**src/rtl/uart_alu_interface_if.sv**
```systemverilog
// Bus between the UART/ALU byte sequencer and its receiver, ALU and transmitter.
// The master modport is the sequencer; the slave modport is the surrounding datapath.
interface uart_alu_interface_if #(
  parameter int unsigned DBIT  = 8,
  parameter int unsigned NB_OP = 6
);
  logic [DBIT-1:0]  rx_data;
  logic             rx_done;
  logic [DBIT-1:0]  alu_result;
  logic             tx_done;
  logic [DBIT-1:0]  dato_a;
  logic [DBIT-1:0]  dato_b;
  logic [NB_OP-1:0] opcode;
  logic [DBIT-1:0]  tx_data;
  logic             tx_start;
  logic             busy;
  logic             timeout;

  modport master (
    input  rx_data, rx_done, alu_result, tx_done,
    output dato_a, dato_b, opcode, tx_data, tx_start, busy, timeout
  );

  modport slave (
    output rx_data, rx_done, alu_result, tx_done,
    input  dato_a, dato_b, opcode, tx_data, tx_start, busy, timeout
  );
endinterface

```
**src/rtl/uart_alu_interface.sv**
```systemverilog
// Collects operand A, operand B and opcode bytes from the receiver, captures the ALU result
// and launches one transmission; partial frames are dropped after an inter-byte timeout.
module uart_alu_interface #(
  parameter int unsigned DBIT        = 8,
  parameter int unsigned NB_OP       = 6,
  parameter int unsigned TIMEOUT_CYC = 1_000_000
) (
  input logic                 clk,
  input logic                 rst_n,
  uart_alu_interface_if.master bus
);

  localparam int unsigned CntW = $clog2(TIMEOUT_CYC);
  localparam logic [CntW-1:0] CntLast = CntW'(TIMEOUT_CYC - 1);

  localparam logic [2:0] StWaitA  = 3'd0;
  localparam logic [2:0] StWaitB  = 3'd1;
  localparam logic [2:0] StWaitOp = 3'd2;
  localparam logic [2:0] StCalc   = 3'd3;
  localparam logic [2:0] StSend   = 3'd4;
  localparam logic [2:0] StWaitTx = 3'd5;

  logic [2:0]       state_q, state_d;
  logic [CntW-1:0]  cnt_q, cnt_d;
  logic [DBIT-1:0]  dato_a_q, dato_a_d;
  logic [DBIT-1:0]  dato_b_q, dato_b_d;
  logic [NB_OP-1:0] opcode_q, opcode_d;
  logic [DBIT-1:0]  tx_data_q, tx_data_d;
  logic             timeout_pulse;
  logic [CntW-1:0]  cnt_inc;

  // Saturating increment so the gap counter can never wrap.
  assign cnt_inc = (cnt_q == {CntW{1'b1}}) ? cnt_q : cnt_q + 1'b1;

  always_comb begin
    state_d       = state_q;
    cnt_d         = '0;
    dato_a_d      = dato_a_q;
    dato_b_d      = dato_b_q;
    opcode_d      = opcode_q;
    tx_data_d     = tx_data_q;
    timeout_pulse = 1'b0;
    unique case (state_q)
      StWaitA: begin
        if (bus.rx_done) begin
          dato_a_d = bus.rx_data;
          state_d  = StWaitB;
        end
      end
      StWaitB: begin
        if (bus.rx_done) begin
          dato_b_d = bus.rx_data;
          state_d  = StWaitOp;
        end else if (cnt_q == CntLast) begin
          timeout_pulse = 1'b1;
          state_d       = StWaitA;
        end else begin
          cnt_d = cnt_inc;
        end
      end
      StWaitOp: begin
        if (bus.rx_done) begin
          opcode_d = bus.rx_data[NB_OP-1:0];
          state_d  = StCalc;
        end else if (cnt_q == CntLast) begin
          timeout_pulse = 1'b1;
          state_d       = StWaitA;
        end else begin
          cnt_d = cnt_inc;
        end
      end
      StCalc: begin
        tx_data_d = bus.alu_result;
        state_d   = StSend;
      end
      StSend: begin
        state_d = StWaitTx;
      end
      StWaitTx: begin
        if (bus.tx_done) begin
          state_d = StWaitA;
        end
      end
      default: begin
        state_d = StWaitA;
      end
    endcase
  end

  always_ff @(posedge clk or negedge rst_n) begin
    if (!rst_n) begin
      state_q   <= StWaitA;
      cnt_q     <= '0;
      dato_a_q  <= '0;
      dato_b_q  <= '0;
      opcode_q  <= '0;
      tx_data_q <= '0;
    end else begin
      state_q   <= state_d;
      cnt_q     <= cnt_d;
      dato_a_q  <= dato_a_d;
      dato_b_q  <= dato_b_d;
      opcode_q  <= opcode_d;
      tx_data_q <= tx_data_d;
    end
  end

  assign bus.dato_a   = dato_a_q;
  assign bus.dato_b   = dato_b_q;
  assign bus.opcode   = opcode_q;
  assign bus.tx_data  = tx_data_q;
  assign bus.tx_start = (state_q == StSend);
  assign bus.busy     = (state_q == StCalc) || (state_q == StSend) || (state_q == StWaitTx);
  // Combinational so the pulse lands in the same cycle the counter hits its last value.
  assign bus.timeout  = timeout_pulse;

endmodule

```
**src/flat_wrapper.sv**
```systemverilog
// flat-port wrapper written by rule: the top's interface ports become plain ports
module uart_alu_interface_flat 
#(
  parameter int unsigned DBIT        = 8,
  parameter int unsigned NB_OP       = 6,
  parameter int unsigned TIMEOUT_CYC = 1_000_000
)
  (clk, rst_n, bus_rx_data, bus_rx_done, bus_alu_result, bus_tx_done, bus_dato_a, bus_dato_b, bus_opcode, bus_tx_data, bus_tx_start, bus_busy, bus_timeout);
  uart_alu_interface_if #(.DBIT(DBIT), .NB_OP(NB_OP)) bus_i ();
  input logic clk;
  input logic rst_n;
  input wire logic [$bits(bus_i.rx_data)-1:0] bus_rx_data;
  input wire logic [$bits(bus_i.rx_done)-1:0] bus_rx_done;
  input wire logic [$bits(bus_i.alu_result)-1:0] bus_alu_result;
  input wire logic [$bits(bus_i.tx_done)-1:0] bus_tx_done;
  output wire logic [$bits(bus_i.dato_a)-1:0] bus_dato_a;
  output wire logic [$bits(bus_i.dato_b)-1:0] bus_dato_b;
  output wire logic [$bits(bus_i.opcode)-1:0] bus_opcode;
  output wire logic [$bits(bus_i.tx_data)-1:0] bus_tx_data;
  output wire logic [$bits(bus_i.tx_start)-1:0] bus_tx_start;
  output wire logic [$bits(bus_i.busy)-1:0] bus_busy;
  output wire logic [$bits(bus_i.timeout)-1:0] bus_timeout;
  assign bus_i.rx_data = bus_rx_data;
  assign bus_i.rx_done = bus_rx_done;
  assign bus_i.alu_result = bus_alu_result;
  assign bus_i.tx_done = bus_tx_done;
  assign bus_dato_a = bus_i.dato_a;
  assign bus_dato_b = bus_i.dato_b;
  assign bus_opcode = bus_i.opcode;
  assign bus_tx_data = bus_i.tx_data;
  assign bus_tx_start = bus_i.tx_start;
  assign bus_busy = bus_i.busy;
  assign bus_timeout = bus_i.timeout;
  uart_alu_interface #(.DBIT(DBIT), .NB_OP(NB_OP), .TIMEOUT_CYC(TIMEOUT_CYC)) u_core (.clk(clk), .rst_n(rst_n), .bus(bus_i));
endmodule
```
**config.mk**
```make
export PLATFORM = ihp-sg13g2
export DESIGN_NAME = uart_alu_interface_flat
export DESIGN_NICKNAME = d
export VERILOG_FILES = /design/src/rtl/uart_alu_interface_if.sv /design/src/rtl/uart_alu_interface.sv /design/src/flat_wrapper.sv
export SDC_FILE = /design/constraint.sdc
export NUM_CORES = 1
export LEC_CHECK = 0
export BUFFER_PORTS_ARGS = -buffer_cell sg13g2_buf_2
export CORE_ASPECT_RATIO = 2
export CORE_MARGIN = 18
export CORE_UTILIZATION = 45
export DETAILED_ROUTE_END_ITERATION = 10
export MAX_ROUTING_LAYER = Metal4
export PLACE_DENSITY = 0.77
export SLEW_MARGIN = 20
export SYNTH_ARGS = -nofsm -noshare
export SYNTH_HDL_FRONTEND = slang
export SYNTH_SLANG_ARGS = --single-unit
```
**constraint.sdc**
```tcl
create_clock -name clk -period 1.5 [get_ports clk]
set_clock_uncertainty 0.2 [all_clocks]
set_input_delay 0.15 -clock clk [delete_from_list [all_inputs] [get_ports clk]]
set_output_delay 0.15 -clock clk [all_outputs]
set_load 0.02 [all_outputs]
```
==> results_dict.tcl <==
set metrics [dict create \
    clock-root-buffer "buf_4" \
    rsz0062_at_grt "true" \
    antenna_left 0 \
    drtIter0Drc 80 \
    report.final.hold_viol_count 0 \
    gr-total-overflow 0 \
    netlist_instances 215 \
    wl_metal2_um 5460 \
    antennaDiodeCount 0 \
    grt_pass1_wl_um 13800 \
    grt.total_usage_pct 9.54 \
    die_w_um 106 \
    nets 358 \
    maxSlewViolCount 0 \
    fp.dieH_um 176 \
    core-area_sq_um 9470 \
    ys_warn_count 1 \
    ir_drop_mv 8.15 \
    clock_latency_ns 0.23 \
    cp.required_ns 1.40 \
    relSlewSlack_pct 91.0 \
    syn_avg_cell_area_sq_um 20.5 \
    hold_start "u_core.cnt_q[19]" \
    path_class "flop to flop" \
    reg2reg_depth 7 \
    cts_tree "done" \
    drc 0 \
    io_pins 53 \
    hold_class "flop to flop" \
    vias 2089 \
    area_growth_pct 30.0 \
    status "finished with violations" \
    startpoint_type "flop" \
    stdcell_count 339 \
    layout-drive-gt1-share_pct 25.4 \
    via_per_inst 6.16 \
    clock-sinks 53 \
    worst_slew_pin_slew_ns 0.225 \
    synthesis.nets 235 \
    cts_buffers 9 \
    portBuffers 52 \
    min_period_ns 1.50 \
    firstDrtPassIters 4 \
    synth_area_sq_um 4400 \
    route.metal4.wl_um 721 \
    synth_cell_types 26 \
    r2r_end "u_core.cnt_q[18]" \
    fin_tns_setup_ns -0.00494 \
    grt_pass1_vias 2025 \
    violations "setup timing" \
    power.density_nw_per_um2 791 \
    wirelength_um 9010 \
    crit_path_end_kind "flop" \
    drt-wirelength-per-cell_um 26.6 \
    antenna_found_initial 0 \
    worst-endpoint-arrival_ns 1.41 \
    clockBufferDepth 2 \
    setup_viol 1 \
    dp.final_hpwl_um 6690 \
    drv_fanout 0 \
    route.metal3.wl_um 2830 \
    r2r_slack_ns -0.005 \
    worst_slack_ns -0.00494 \
    clk_pin_slew_ns 0.05 \
    max_freq_mhz 664 \
    synth-seq-area-share_pct 59.0 \
    dp.cells 296 \
    p_leak_uw 0.270 \
    h-tree-depth 3 \
    rows 36 \
    min_to "u_core.cnt_q[19]" \
    die_area_sq_um 18600 \
    hold_path_depth 2 \
    crit-reg2reg-launch "u_core.cnt_q[10]" \
    synth-seq-cells 53 \
    fin_crit_sh_pct 100 \
    grt_max_degree 9 \
    initial_core_util_pct 46.5 \
    gp_congestion 0.628 \
    cp-startpoint "u_core.cnt_q[10]" \
    taps 0 \
    cap_violations 0 \
    worst-path-max-fanout 5 \
]
==> layout by cell type, fill, tap and decap left out, types with 11 or more instances in the layout <==
cell / Yosys / routed
buf_2: 0 / 60
nor2_1: 20 / 20
o21ai_1: 11 / 11
nand3_1: 11 / 11
dlygate4sd3_1: 0 / 19
nand2_1: 11 / 11
dfrbpq_1: 53 / 51
mux2_1: 30 / 30
buf_4: 0 / 11
buf_1: 5 / 36
==> report_power, final <==
| group | switching (uW) | internal [uW] | total [uW] |
|---|---|---|---|
| logic | 677 | 629 | 1310 |
| clock network | 289 | 227 | 517 |
| registers | 168 | 2540 | 2700 |
==> final cells by class <==
cell class	count	area, sq um
sequential	53	2600
multi-input combinational	150	1790
fill	481	3750
inverter	7	38.1
clock inverter	3	16.3
timing repair buffer	117	1140
clock buffer	9	131
==> timing repair <==
| item | CTS | global route |
|---|---|---|
| endpoints found under the setup margin | 8 | 16 |
| setup buffers | 3 | 11 |
| gates resized for setup | 1 | 13 |
| cloned | 0 | 0 |
| hold buffers | 19 | 0 |
| pin swaps | 3 | 11 |
| hold endpoints to repair | 36 | 0 |
==> routing by layer <==
layer	GRT usage (%)	vias up	share of wire [%]
Metal1	-	1056	-
Metal2	20.7	948	61
Metal3	7.90	85	31
Metal4	0.430	0	8.0
Metal5	-	-	0
==> worst max path at each step <==
stage                       endpoint  slack [ns]
floorplan                bus_timeout        0.09
global placement     u_core.cnt_q[1]        0.02
detailed placement  u_core.cnt_q[18]       0.002
CTS                 u_core.cnt_q[14]       -0.01
global route             bus_timeout       -0.08
finish              u_core.cnt_q[18]      -0.005
==> registers in the layout, indices dropped and copies added, names as in the netlist <==
name,flops
u_core.cnt_q,20
u_core.state_q,3
u_core.bus.opcode,6
u_core.bus.dato_b,8
u_core.bus.dato_a,8
u_core.bus.tx_data,8
==> critical path, stage by stage (launching register included) <==
cell and delay (ns):
dfrbpq_1 0.19, buf_1 0.07, nand4_1 0.10, buf_2 0.13, nor4_2 0.23, nand4_1 0.22
xor2_1 0.15, o21ai_1 0.09
==> cells by family (layout without fill, tap and decap cells) <==
kind of cell / Yosys count / count (layout) / synth area share, %
flip-flops: 53 / 53 / 59.0
buffers and inverters: 12 / 136 / 1.69
AND/OR/NAND/NOR: 83 / 83 / 17.8
XOR/XNOR: 12 / 12 / 3.96
AO/OA/AOI/OAI: 25 / 25 / 5.19
multiplexers: 30 / 30 / 12.4
==> metrics by stage <==
| stage | utilization, % | worst slack (ns) | power (uW) | hold slack, ns | instance area (sq um) |
|---|---|---|---|---|---|
| after floorplan | - | 0.0901 | 3450 | 0.0470 | 4400 |
| after global placement | 53.9 | 0.0245 | 3960 | 0.0880 | 5100 |
| after detailed placement | 53.9 | 0.00188 | 3990 | 0.0882 | 5100 |
| after CTS | 59.0 | -0.0112 | 4540 | 0.103 | 5590 |
| after global routing | 60.4 | -0.0832 | 4720 | 0.132 | 5720 |
| final | 60.4 | -0.00494 | 4530 | 0.118 | 5720 |
==> cell usage after synthesis (all sizes together) <==
cell type  number  area [sq um]
or4             1          14.5
and4            4          58.1
a22oi           1          10.8
nor2b           1          9.07
nand4           8          87.1
nor3           10          98.0
nor2           20           145
mux2           30           544
buf             5          36.3
nor4            4          54.4
nand2b          4          41.7
dfrbpq         53          2600
or3             3          38.1
nand2          11          79.8
nand3          11          99.8
o21ai          11          99.8
xnor2           9           131
and3            1          12.7
or2             5          47.2
xor2            3          43.5
inv             7          38.1
a21oi          13           118
Power figures use the tool's default switching activity.
